<file path="src/rtl/dmux_stream.sv">
// Registered 1-to-N stream demultiplexer with a one-word holding register per
// output channel, so a stalled consumer never blocks traffic to the others.
module dmux_stream #(
    parameter int WIDTH     = 8,
    parameter int N_OUT     = 4,
    parameter int SEL_W     = 2,
    parameter int ZERO_IDLE = 1
) (
    input  logic                   clk,
    input  logic                   rst,
    input  logic [WIDTH-1:0]       entrada,
    input  logic [SEL_W-1:0]       sel,
    input  logic                   in_valid,
    output logic                   in_ready,
    output logic [N_OUT*WIDTH-1:0] out_data,
    output logic [N_OUT-1:0]       out_valid,
    input  logic [N_OUT-1:0]       out_ready,
    output logic                   sel_err,
    output logic [7:0]             drop_cnt
);

    // Handshake: a word moves when valid & ready are both high at a rising
    // edge; in_ready never looks at in_valid, and a held word stays stable.
    typedef enum logic {EMPTY = 1'b0, FULL = 1'b1} ch_state_t;

    localparam logic [SEL_W:0] N_OUT_L = (SEL_W+1)'(N_OUT);

    ch_state_t        state_q [N_OUT];
    ch_state_t        state_d [N_OUT];
    logic [WIDTH-1:0] data_q  [N_OUT];
    logic [WIDTH-1:0] data_d  [N_OUT];
    logic [N_OUT-1:0] hit;
    logic [N_OUT-1:0] wr;
    logic             sel_ok;
    logic             drop;
    logic             sel_err_d;
    logic [7:0]       drop_cnt_d;

    always_comb begin
        sel_ok   = ({1'b0, sel} < N_OUT_L);
        in_ready = 1'b1;
        hit      = '0;
        for (int k = 0; k < N_OUT; k++) begin
            hit[k] = (sel == SEL_W'(k));
            if (hit[k]) begin
                in_ready = (state_q[k] == EMPTY) | out_ready[k];
            end
        end
    end

    // Channel FSMs: a write wins over a drain, which gives drain+refill with no bubble.
    always_comb begin
        wr         = '0;
        drop       = in_valid & ~sel_ok;
        sel_err_d  = drop;
        drop_cnt_d = drop_cnt;
        if (drop && drop_cnt != 8'hFF) begin
            drop_cnt_d = drop_cnt + 8'd1;
        end
        for (int k = 0; k < N_OUT; k++) begin
            state_d[k] = state_q[k];
            data_d[k]  = data_q[k];
            wr[k]      = in_valid & in_ready & hit[k];
            if (wr[k]) begin
                state_d[k] = FULL;
                data_d[k]  = entrada;
            end else if (state_q[k] == FULL && out_ready[k]) begin
                state_d[k] = EMPTY;
                data_d[k]  = (ZERO_IDLE != 0) ? '0 : data_q[k];
            end
        end
    end

    always_ff @(posedge clk) begin
        if (rst) begin
            for (int k = 0; k < N_OUT; k++) begin
                state_q[k] <= EMPTY;
                data_q[k]  <= '0;
            end
            sel_err  <= 1'b0;
            drop_cnt <= 8'd0;
        end else begin
            for (int k = 0; k < N_OUT; k++) begin
                state_q[k] <= state_d[k];
                data_q[k]  <= data_d[k];
            end
            sel_err  <= sel_err_d;
            drop_cnt <= drop_cnt_d;
        end
    end

    // out_valid is the per-channel FSM state bit, observable directly.
    always_comb begin
        for (int k = 0; k < N_OUT; k++) begin
            out_valid[k]               = (state_q[k] == FULL);
            out_data[k*WIDTH +: WIDTH] = data_q[k];
        end
    end

endmodule

</file>
<file path="config.mk">
export PLATFORM = ihp-sg13g2
export DESIGN_NAME = dmux_stream
export DESIGN_NICKNAME = d
export VERILOG_FILES = /design/src/rtl/dmux_stream.sv
export SDC_FILE = /design/constraint.sdc
export NUM_CORES = 1
export LEC_CHECK = 0
export BUFFER_PORTS_ARGS = -buffer_cell sg13g2_buf_2
export CAP_MARGIN = 10
export CORE_MARGIN = 30
export CORE_UTILIZATION = 37
export DETAILED_ROUTE_END_ITERATION = 10
export GPL_TIMING_DRIVEN = 1
export PLACE_DENSITY = 0.67
export SLEW_MARGIN = 20
export SYNTH_ARGS = -nofsm -noshare
export SYNTH_HDL_FRONTEND = slang
export SYNTH_SLANG_ARGS = --single-unit
</file>
<file path="constraint.sdc">
create_clock -name clk -period 1 [get_ports clk]
set_input_delay 0.15 -clock clk [delete_from_list [all_inputs] [get_ports clk]]
set_output_delay 0.15 -clock clk [all_outputs]
set_load 0.05 [all_outputs]
</file>
* Word level (Yosys, flattened, before mapping)
Memory sizes are Yosys's and may differ from the RTL's.
Index checks and enable logic that the tools add are counted.
** Storage, ports and cells
- Input port bits :: 17
- Memory bits (writable) :: 36
- Bits in registers :: 0
- Logic and storage cells :: 62
- Memories kept :: 2
** Memories
- data_q :: words 4, width 8, read ports 4, clocked after Yosys merged registers in 0, write ports 4, line 30 : logic [WIDTH-1:0] data_q [N_OUT];
- state_q :: words 4, width 1, read ports 4, clocked after Yosys merged registers in 0, write ports 4, line 28 : ch_state_t state_q [N_OUT];
** Operators by class
- Muxes and demuxes :: 31
- Eq/ne operators :: 3
- Bitwise logic cells :: 21
- Reduce and logical (&&, ||, !) cells :: 5
** Operators by type and width (count)
- 8-bit 2-to-1 mux :: 12
- 1-bit 2-to-1 mux :: 19
- 1-bit OR :: 12
- 1-bit bitwise AND :: 5
- 2-bit equality test, second input constant :: 2
- 1-bit logical AND :: 4
- 1-bit NOT :: 4
- 2-bit by 1-bit equality test with 1-bit output, second input constant :: 1
- 2-bit logical NOT :: 1

* Longest topological paths before layout
Gate-level depths: netlist of the first run.
An unclocked memory read counts as a cell.
- Depth in word-level cells :: 11
- Mapped depth :: 4
- Depth with buffers taken out :: 3

* Worst setup path before layout of the first run
No wires, ideal clock.
- Kind :: reg2out
- Start point :: mem state_q[0] (netlist name)
- End point :: out in_ready
- Setup slack :: 263 ps
- Data arrival time :: 587 ps
- Path buffers :: 0
- Required time :: 850 ps
- Cell stages (with the launch flop) :: 3
- Path through :: dfrbpq_1 nand2b_1 mux4_1
** RTL lines
- start: declaration :: line 28
- end: declaration :: line 14 : output logic in_ready,

==> flow_summary.json, run 1 <==
{
  "pin_count": 63,
  "wl_metal3_mm": 2.76,
  "finalCritPeriodShare": 0.951,
  "post_drt_via_cell_ratio": 4.73,
  "ys_seq_area_frac": 0.562,
  "synth_top_cell_area_share": 0.562,
  "grt_pass1_wl_mm": 9.68,
  "route.metal4.wl_microns": 26,
  "grt_max_degree": 9,
  "start_util": 0.378,
  "outcome": "finished, final reports clean",
  "root_buffer": "buf_4",
  "n_antenna_cell": 0,
  "peakVddDrop_uv": 7410,
  "path_max_fanout": 3,
  "period_minus_slack_ps": 951,
  "ys_ff_latch": 36,
  "pre_cts_ws_ps": 69.8,
  "drv_cap": 0,
  "pwr-share-seq": 0.668,
  "whs_ps": 119,
  "taps": 0,
  "holdBufCountCts": 0,
  "gr-usage-all-layers": 0.0405,
  "power_frac_clock": 0.225,
  "grt_overflow_total": 0,
  "antenna_found_initial": 0,
  "finalHoldViolations": 0,
  "syn_inst": 148,
  "power.leakage_nw": 289,
  "worst_clock_skew_ps": 4.72,
  "ff2ff_setup_slack_ps": 120,
  "drc": 0,
  "worstPathArrival_ps": 800,
  "synth_area_leader_cell": "dfrbpq_1",
  "post-route-util": 0.481,
  "first_global_vias": 1315,
  "path_clk_slew_ps": 40,
  "cts.sinks": 36,
  "drt_iter0_drc": 46,
  "num_rows": 24,
  "layout.nets": 264,
  "syn_area_per_cell_sq_um": 21.2,
  "routedWlPerCell_microns": 27.1,
  "worst-endpoint-required_ps": 850,
  "hold_path.class": "input port to flip-flop",
  "fin_ws_ps": 49.4,
  "routed_wl_mm": 6.75,
  "critical_path_class": "flip-flop to output pin",
  "synthTopCellsByArea": "dfrbpq_1, mux2_1, and2_1",
  "setup-violations-final": 0,
  "wl_metal2_mm": 3.96,
  "core_area_sq_um": 8320,
  "cts_buffers": 9,
  "rsz0062_at_grt": "yes",
  "cts_buffer_depth": 2,
  "drv_fanout": 0,
  "netSwitchingPower_uw": 565,
  "gp_congestion": 0.504,
  "dp_hpwl_mm": 5.51,
  "synth_cell_types": 17,
  "worst_slew_pin_slew_ps": 209,
  "syn_area_sq_um": 3140,
  "num_vias": 1178,
  "cts_tree": "done",
  "die_w_microns": 152,
  "p_comb_frac": 0.107,
  "swShare": 0.187,
  "slew_headroom": 0.917,
  "max_freq_mhz": 1050,
  "power.total_mw": 3.02,
  "dieArea_sq_um": 23100,
  "areaGrowthSynthToFinish_pct": 27.5,
  "die_h_microns": 152,
  "crit_path_end_kind": "output pin",
  "layout-drive-gt1-share": 0.309,
  "clock_latency_ps": 220,
  "first_pass_iters": 4,
  "intPower_mw": 2.46,
  "slew_viol_final": 0,
  "worstSetupStartpointType": "flip-flop",
  "power_density_nw_per_um2": 755,
  "h-tree-depth": 3,
  "yosysWarnings": 1,
  "io_buffers": 53,
  "antenna_left": 0
}
==> placed cells by master (no fill, tap or decap), types with 2 or more instances in the layout <==
master / synthesis / final
a21oi_1: 4 / 4
a21oi_2: 4 / 4
and2_1: 32 / 32
buf_1: 13 / 7
buf_2: 0 / 56
buf_4: 6 / 10
dfrbpq_1: 36 / 32
dfrbpq_2: 0 / 4
inv_1: 1 / 5
mux2_1: 32 / 32
nand2b_1: 2 / 2
nand2b_2: 2 / 2
nand3_1: 2 / 2
nand4_1: 2 / 2
nor2b_1: 8 / 8
tiehi: 1 / 36
tielo: 1 / 9
==> synthesized netlist by cell type, drive strengths merged <==
cell type / number
mux2: 32
nand2b: 4
inv: 1
buf: 19
mux4: 1
tielo: 1
dfrbpq: 36
nand3: 2
a21oi: 8
tiehi: 1
nand4: 2
nor2b: 9
and2: 32
==> metal layers <==
metal | share of wire | track usage
Metal3 | 0.41 | 0.0600
Metal4 | 0.0039 | 0
Metal2 | 0.59 | 0.108
Metal5 | 0 | 0
==> worst max-delay path: stages, from the launching register on <==
cell      delay, ps
dfrbpq_2        200
nand2b_2         70
mux4_1          200
buf_4           110
==> flip-flops by register name (all words and copies together) (netlist names) <==
signal / cells
data_q: 32
state_q: 4
==> per-stage QoR <==
step                      area, sq um  TNS (ps)  cells
after floorplan                  3450         0    191
after global placement           3810         0    232
after detailed placement         3810         0    232
after CTS                        3980         0    247
after global routing             4000     -14.4    249
final                            4000         0    249
==> power groups by stage <==
stage | Combinational (mW) | Sequential [mW] | Clock [mW]
5_1_grt | 0.349 | 2.02 | 0.756
4_1_cts | 0.323 | 2.02 | 0.706
3_3_place_gp | 0.321 | 2.04 | 0
3_5_place_dp | 0.321 | 2.04 | 0
6_report | 0.323 | 2.02 | 0.680
2_1_floorplan | 0.175 | 2.11 | 0
==> layout make-up <==
type | instances | area [sq um]
repair buffers | 64 | 573
fillers | 497 | 4310
tie cells | 45 | 327
clock buffers | 9 | 131
clock inverters | 4 | 21.8
flip-flops and latches | 36 | 1770
inverters | 1 | 5.44
multi-input cells | 90 | 1180
==> cells by family after synthesis <==
group	share of synthesized area
compound gates	0.0300
mux	0.197
other cells	0.00462
flops	0.562
buf+inv	0.0595
simple gates	0.147
==> path summary, 6_finish.rpt <==
| kind | from | end | depth (start not counted) |
|---|---|---|---|
| worst max-delay path | state_q[1]$_SDFF_PP0_ | in_ready | 3 |
| worst min-delay path | rst | state_q[1]$_SDFF_PP0_ | 2 |
| worst max register to register | state_q[0]$_SDFF_PP0_ | data_q[0][5]$_SDFFE_PP0P_ | 5 |
| worst min register to register | state_q[3]$_SDFF_PP0_ | state_q[3]$_SDFF_PP0_ | 2 |
==> repair_timing <==
| action | 4_1_cts | 5_1_grt |
|---|---|---|
| resized for setup | 2 | 3 |
| setup buffers | 2 | 2 |
| setup endpoints to repair | 1 | 1 |
| cloned | 0 | 0 |
Note: power is estimated with default switching activity, not from simulation.
==> run 2: changes to the inputs <==
ABC_AREA = 1   (was not set)
CORE_UTILIZATION = 52   (was 37)
PLACE_DENSITY = 0.87   (was 0.67)
==> run 2 against run 1 <==
The run now ends with setup timing unresolved. Via count grew 53%. Clock skew shrank 2.1 ps. Clock power shrank 2%. Clock-buffer cell count is the same. Die area shrank 15%. Sequential power is essentially flat. Area after synthesis grew 6.2%. Wire length grew 20%. Hold slack gained 35 ps. Critical path type is now flip-flop to flip-flop.
==> flow_summary.json, run 2 <==
{
  "power_frac_clock": 0.216,
  "taps": 0,
  "worstPathArrival_ps": 1180,
  "endpoint": "data_q[1][1]$_SDFFE_PP0P_",
  "final_area_sq_um": 4460,
  "gp_congestion": 0.520,
  "pwr-share-seq": 0.655,
  "outcome": "complete, but fails checks",
  "cts.sinks": 36,
  "setup-violations-final": 30,
  "reg.largest.list": "data_q (32), state_q (4)",
  "synth_mux_area_frac": 0,
  "first_pass_iters": 4,
  "worst_slew_pin_slew_ps": 204,
  "n_antenna_cell": 0,
  "antenna_left": 0,
  "reg2reg_to": "data_q[1][1]$_SDFFE_PP0P_",
  "pre_cts_ws_ps": -74.1,
  "r2r-start": "state_q[0]$_SDFF_PP0_",
  "worst-endpoint-required_ps": 1100,
  "drv_fanout": 0,
  "routed_wl_mm": 8.11,
  "core_area_sq_um": 6330,
  "holdBufCountCts": 0,
  "period_minus_slack_ps": 1080,
  "slew_headroom": 0.919,
  "syn_area_per_cell_sq_um": 16.4,
  "routedWlPerCell_microns": 24.6,
  "max_freq_mhz": 928,
  "drc": 0,
  "grt_pass1_wl_mm": 11.8,
  "p_comb_frac": 0.128,
  "ff2ff_setup_slack_ps": -80,
  "finalCritPeriodShare": 1.08,
  "fin_ws_ps": -77.1,
  "ys_seq_area_frac": 0.529,
  "h-tree-depth": 3,
  "post-route-util": 0.705,
  "placed_area_sq_um": 4180,
  "cts_tree": "done",
  "top_register": "data_q",
  "rsz0062_at_grt": "yes",
  "synth_comb_area_leader": "simple AND/OR/NAND/NOR gates",
  "clock_latency_ps": 220,
  "post_drt_via_cell_ratio": 5.45,
  "first_global_vias": 1792,
  "mostFrequentLayoutCells": "buf_2, nand3_1, tiehi",
  "peakVddDrop_uv": 9030,
  "ys_ff_latch": 36,
  "drt_iter0_drc": 109,
  "synth_cell_types": 16,
  "areaGrowthSynthToFinish_pct": 33.6,
  "synth_compound_area_frac": 0.0979,
  "final_common_cell": "buf_2",
  "worst_clock_skew_ps": 2.57,
  "synth_area_leader_cell": "dfrbpq_1",
  "largest_reg_flops": 32,
  "synth_top_cell_area_share": 0.529,
  "num_vias": 1798,
  "syn_area_sq_um": 3340,
  "layout-drive-gt1-share": 0.327,
  "pin_count": 63,
  "yosysWarnings": 1,
  "grt_max_degree": 9,
  "synthTopCellsByArea": "dfrbpq_1, nand4_1, a21oi_1",
  "power_density_nw_per_um2": 688,
  "dp_hpwl_mm": 6.55,
  "io_buffers": 53,
  "tns_ps": -1280,
  "gr-usage-all-layers": 0.0558,
  "intPower_mw": 2.46,
  "layout.nets": 345,
  "syn_inst": 204,
  "hold_path.class": "input port to flip-flop",
  "power.leakage_nw": 140,
  "drv_cap": 0,
  "antenna_found_initial": 0,
  "crit_path_end_kind": "flip-flop",
  "synth-simple-area-share": 0.260,
  "synth_xor_area_frac": 0,
  "cts_buffers": 9,
  "start_util": 0.528,
  "startpoint": "state_q[0]$_SDFF_PP0_",
  "whs_ps": 155,
  "ys.flop_type": "dfrbpq_1",
  "path_clk_slew_ps": 40,
  "netSwitchingPower_uw": 606,
  "path_max_fanout": 5,
  "critical_path_class": "flip-flop to flip-flop",
  "cts_buffer_depth": 2,
  "die_h_microns": 140,
  "failed_checks": "setup timing",
  "num_rows": 21,
  "finalHoldViolations": 0,
  "dieArea_sq_um": 19600,
  "root_buffer": "buf_4",
  "reg2reg_depth": 11,
  "slew_viol_final": 0,
  "worstSetupStartpointType": "flip-flop",
  "die_w_microns": 140,
  "yosys-top-cells-count": "a21oi_1, dfrbpq_1, nand3_1",
  "swShare": 0.198,
  "grt_overflow_total": 0
}
## run 2: cell types whose count changed after synthesis, sizes merged, moves of 4 or more
cell and delta:
nand3 +34, and2 -32, mux2 -32, nand4 +30, a21oi +28, inv +13, buf +10, nor2 +10
nand2 +9, nor2b -9, nand2b -4
## run 2: per-stage QoR
step / instances / power, mW
final: 330 / 3.07
after global routing: 330 / 3.18
after CTS: 325 / 3.07
after detailed placement: 306 / 2.40
after global placement: 306 / 2.39
after floorplan: 247 / 2.28
## run 2: power by group through the flow
stage / clock, mW / combinational, mW / sequential [mW]
floorplan: 0 / 0.195 / 2.09
global placement: 0 / 0.361 / 2.03
detailed placement: 0 / 0.368 / 2.03
CTS: 0.682 / 0.380 / 2.01
global route: 0.746 / 0.422 / 2.01
finish: 0.664 / 0.394 / 2.01
## run 2: kinds of logic after synthesis
logic type	count (synthesis)
and+or+nand+nor	87
buffers and inverters	43
AOI/OAI and AO/OA	36
DFF	36
other	2
## run 2: final cells by class
| class | count | area (sq um) |
|---|---|---|
| multi-input combinational | 123 | 1200 |
| timing repair buffer | 99 | 907 |
| fill | 304 | 1870 |
| sequential | 36 | 1770 |
| tie | 45 | 327 |
| clock inverter | 4 | 21.8 |
| clock buffer | 9 | 131 |
| inverter | 14 | 99.8 |
## run 2: routing by layer
layer / share of wire / track usage / vias up / routed length (microns)
Metal5: 0 / 0 / - / 0
Metal2: 0.57 / 0.149 / 789 / 4580
Metal3: 0.40 / 0.0792 / 56 / 3220
Metal4: 0.038 / 0.00303 / 0 / 304
Metal1: - / - / 953 / -
## run 2: critical path: stages (launching register included)
cell	delay, ps
dfrbpq_1	190
inv_2	30
nor2_2	80
nor2_2	60
nor2_2	50
nand2_2	70
buf_2	90
buf_1	70
nand3_1	50
buf_2	100
nand3_1	90
a21oi_1	80
## run 2: how the worst min path moves through the flow
stage,from,to,slack (ps),cells past startpoint
finish,out_ready[3],state_q[3]$_SDFF_PP0_,150,4
CTS,entrada[7],data_q[1][7]$_SDFFE_PP0P_,140,3
floorplan,entrada[0],data_q[0][0]$_SDFFE_PP0P_,270,2
global route,out_ready[3],state_q[3]$_SDFF_PP0_,140,4
global placement,data_q[2][3]$_SDFFE_PP0P_,data_q[2][3]$_SDFFE_PP0P_,290,2
detailed placement,data_q[2][6]$_SDFFE_PP0P_,data_q[2][6]$_SDFFE_PP0P_,290,2
## run 2: repair_timing
item / in CTS / in global routing
setup buffers: 7 / 5
resized for setup: 11 / 7
setup endpoints to repair: 28 / 34
pin swaps: 4 / 10
hold endpoints to repair: 0 / 0
==> run 3: changes to the inputs <==
GPL_TIMING_DRIVEN = not set   (was 1)
TNS_END_PERCENT = 30   (was not set)
==> run 3 against run 2 <==
The run still ends with setup timing unresolved. Wire length grew 0.25%. Sequential power is essentially flat. Utilization grew 0.17 points. Register-to-register slack is essentially flat. Maximum frequency grew 0.22%. Clock power grew 0.9%. First-iteration DRC count shrank 17%. Global-route usage is essentially flat.
==> flow_summary.json, run 3 (synthesized netlist as in run 2, its figures left out) <==
{
  "layout-drive-gt1-share": 0.330,
  "reg.largest.list": "data_q (32), state_q (4)",
  "first_pass_iters": 4,
  "routed_wl_mm": 8.13,
  "stdcell_count": 330,
  "worstPathArrival_ps": 1180,
  "failed_checks": "setup timing",
  "path_max_fanout": 5,
  "io_buffers": 53,
  "gp_congestion": 0.520,
  "finalHoldViolations": 0,
  "drv_fanout": 0,
  "grt_max_degree": 9,
  "largest_reg_flops": 32,
  "cts_buffers": 9,
  "multiInputGateArea_sq_um": 1200,
  "cts_buffer_depth": 2,
  "antenna_found_initial": 0,
  "drc": 0,
  "finalCritPeriodShare": 1.07,
  "antenna_left": 0,
  "max_freq_mhz": 930,
  "cts.sinks": 36,
  "period_minus_slack_ps": 1070,
  "power_density_nw_per_um2": 689,
  "clock_latency_ps": 230,
  "num_vias": 1799,
  "start_util": 0.528,
  "power.leakage_nw": 141,
  "fillers": 302,
  "final_common_cell": "buf_2",
  "rsz0062_at_grt": "yes",
  "worst-endpoint-required_ps": 1100,
  "top_register": "data_q",
  "post_drt_via_cell_ratio": 5.45,
  "root_buffer": "buf_4",
  "die_h_microns": 140,
  "path_clk_slew_ps": 40,
  "cts_tree": "done",
  "final_area_sq_um": 4470,
  "slew_viol_final": 0,
  "critical_path_class": "flip-flop to flip-flop",
  "layout.nets": 345,
  "mostFrequentLayoutCells": "buf_2, nand3_1, tiehi",
  "num_rows": 21,
  "hold_path.class": "input port to flip-flop",
  "first_global_vias": 1795,
  "grt_pass1_wl_mm": 11.8,
  "drv_cap": 0,
  "placed_area_sq_um": 4180,
  "dieArea_sq_um": 19600,
  "worst_clock_skew_ps": 3.03,
  "n_antenna_cell": 0,
  "core_area_sq_um": 6330,
  "setup-violations-final": 31,
  "gr-usage-all-layers": 0.0558,
  "grt_overflow_total": 0,
  "slew_headroom": 0.919,
  "taps": 0,
  "drt_iter0_drc": 91,
  "die_w_microns": 140,
  "worstSetupStartpointType": "flip-flop",
  "routedWlPerCell_microns": 24.6,
  "fin_ws_ps": -74.8,
  "areaGrowthSynthToFinish_pct": 33.9,
  "h-tree-depth": 3,
  "dp_cells": 306,
  "outcome": "complete, but fails checks",
  "worst_slew_pin_slew_ps": 204,
  "regArea_sq_um": 1770,
  "crit_path_end_kind": "flip-flop",
  "dp_hpwl_mm": 6.55,
  "pin_count": 63,
  "peakVddDrop_uv": 9620
}
## run 3: changes by cell type in the layout (fill, tap and decap cells not counted)
cell / before / now
buf_1: 28 / 27
buf_8: 3 / 4
buf_4: 12 / 11
buf_2: 65 / 66
## run 3: report_power, final
part,internal (mW),total [mW],switching (mW)
clock network,0.341,0.670,0.329
logic,0.128,0.399,0.271
registers,2.00,2.01,0.0132
## run 3: per-stage QoR
stage	utilization	setup WS (ps)	hold WS [ps]	power (mW)	setup TNS [ps]
2_1_floorplan	-	71.1	273	2.28	0
3_3_place_gp	0.662	-14.4	294	2.39	-131
3_5_place_dp	0.662	-74.1	293	2.40	-1380
4_1_cts	0.698	-57.2	140	3.08	-749
5_1_grt	0.707	-159	137	3.18	-3680
6_report	0.707	-74.8	151	3.08	-1380
## run 3: area by class of cell
type	count	area share
Timing Repair Buffer	99	0.205
Tie cell	45	0.0731
Multi-Input combinational cell	123	0.270
Sequential cell	36	0.395
Clock inverter	4	0.00487
Inverter	14	0.0223
Clock buffer	9	0.0292
## run 3: critical path, stage by stage (launching register included)
cell	delay, ps
dfrbpq_1	190
inv_2	30
nor2_2	80
nor2_2	60
nor2_2	50
nand2_2	70
buf_2	90
buf_1	60
nand3_1	50
buf_2	100
nand3_1	90
a21oi_1	80
## run 3: path summary, 6_finish.rpt
check,from,endpoint,slack [ps],cells after the start
worst min-delay path,out_ready[3],state_q[3]$_SDFF_PP0_,150,4
worst max register to register,state_q[0]$_SDFF_PP0_,data_q[1][1]$_SDFFE_PP0P_,-70,11
worst max-delay path,state_q[0]$_SDFF_PP0_,data_q[1][1]$_SDFFE_PP0P_,-70,11
worst min register to register,data_q[2][2]$_SDFFE_PP0P_,data_q[2][2]$_SDFFE_PP0P_,310,2
## run 3: per-layer routing
| layer | vias to the layer above | GRT usage | share of wire | wire, microns |
|---|---|---|---|---|
| Metal4 | 0 | 0.00303 | 0.036 | 289 |
| Metal3 | 54 | 0.0792 | 0.39 | 3190 |
| Metal5 | - | 0 | 0 | 0 |
| Metal2 | 793 | 0.150 | 0.57 | 4650 |
| Metal1 | 952 | - | - | - |
## run 3: repair_timing
item                                    CTS  global route
pin swaps                                 7            11
resized for setup                        10             7
endpoints found under the setup margin   28            34
endpoints found under the hold margin     0             0
hold buffers                              0             0
setup buffers                             6             5
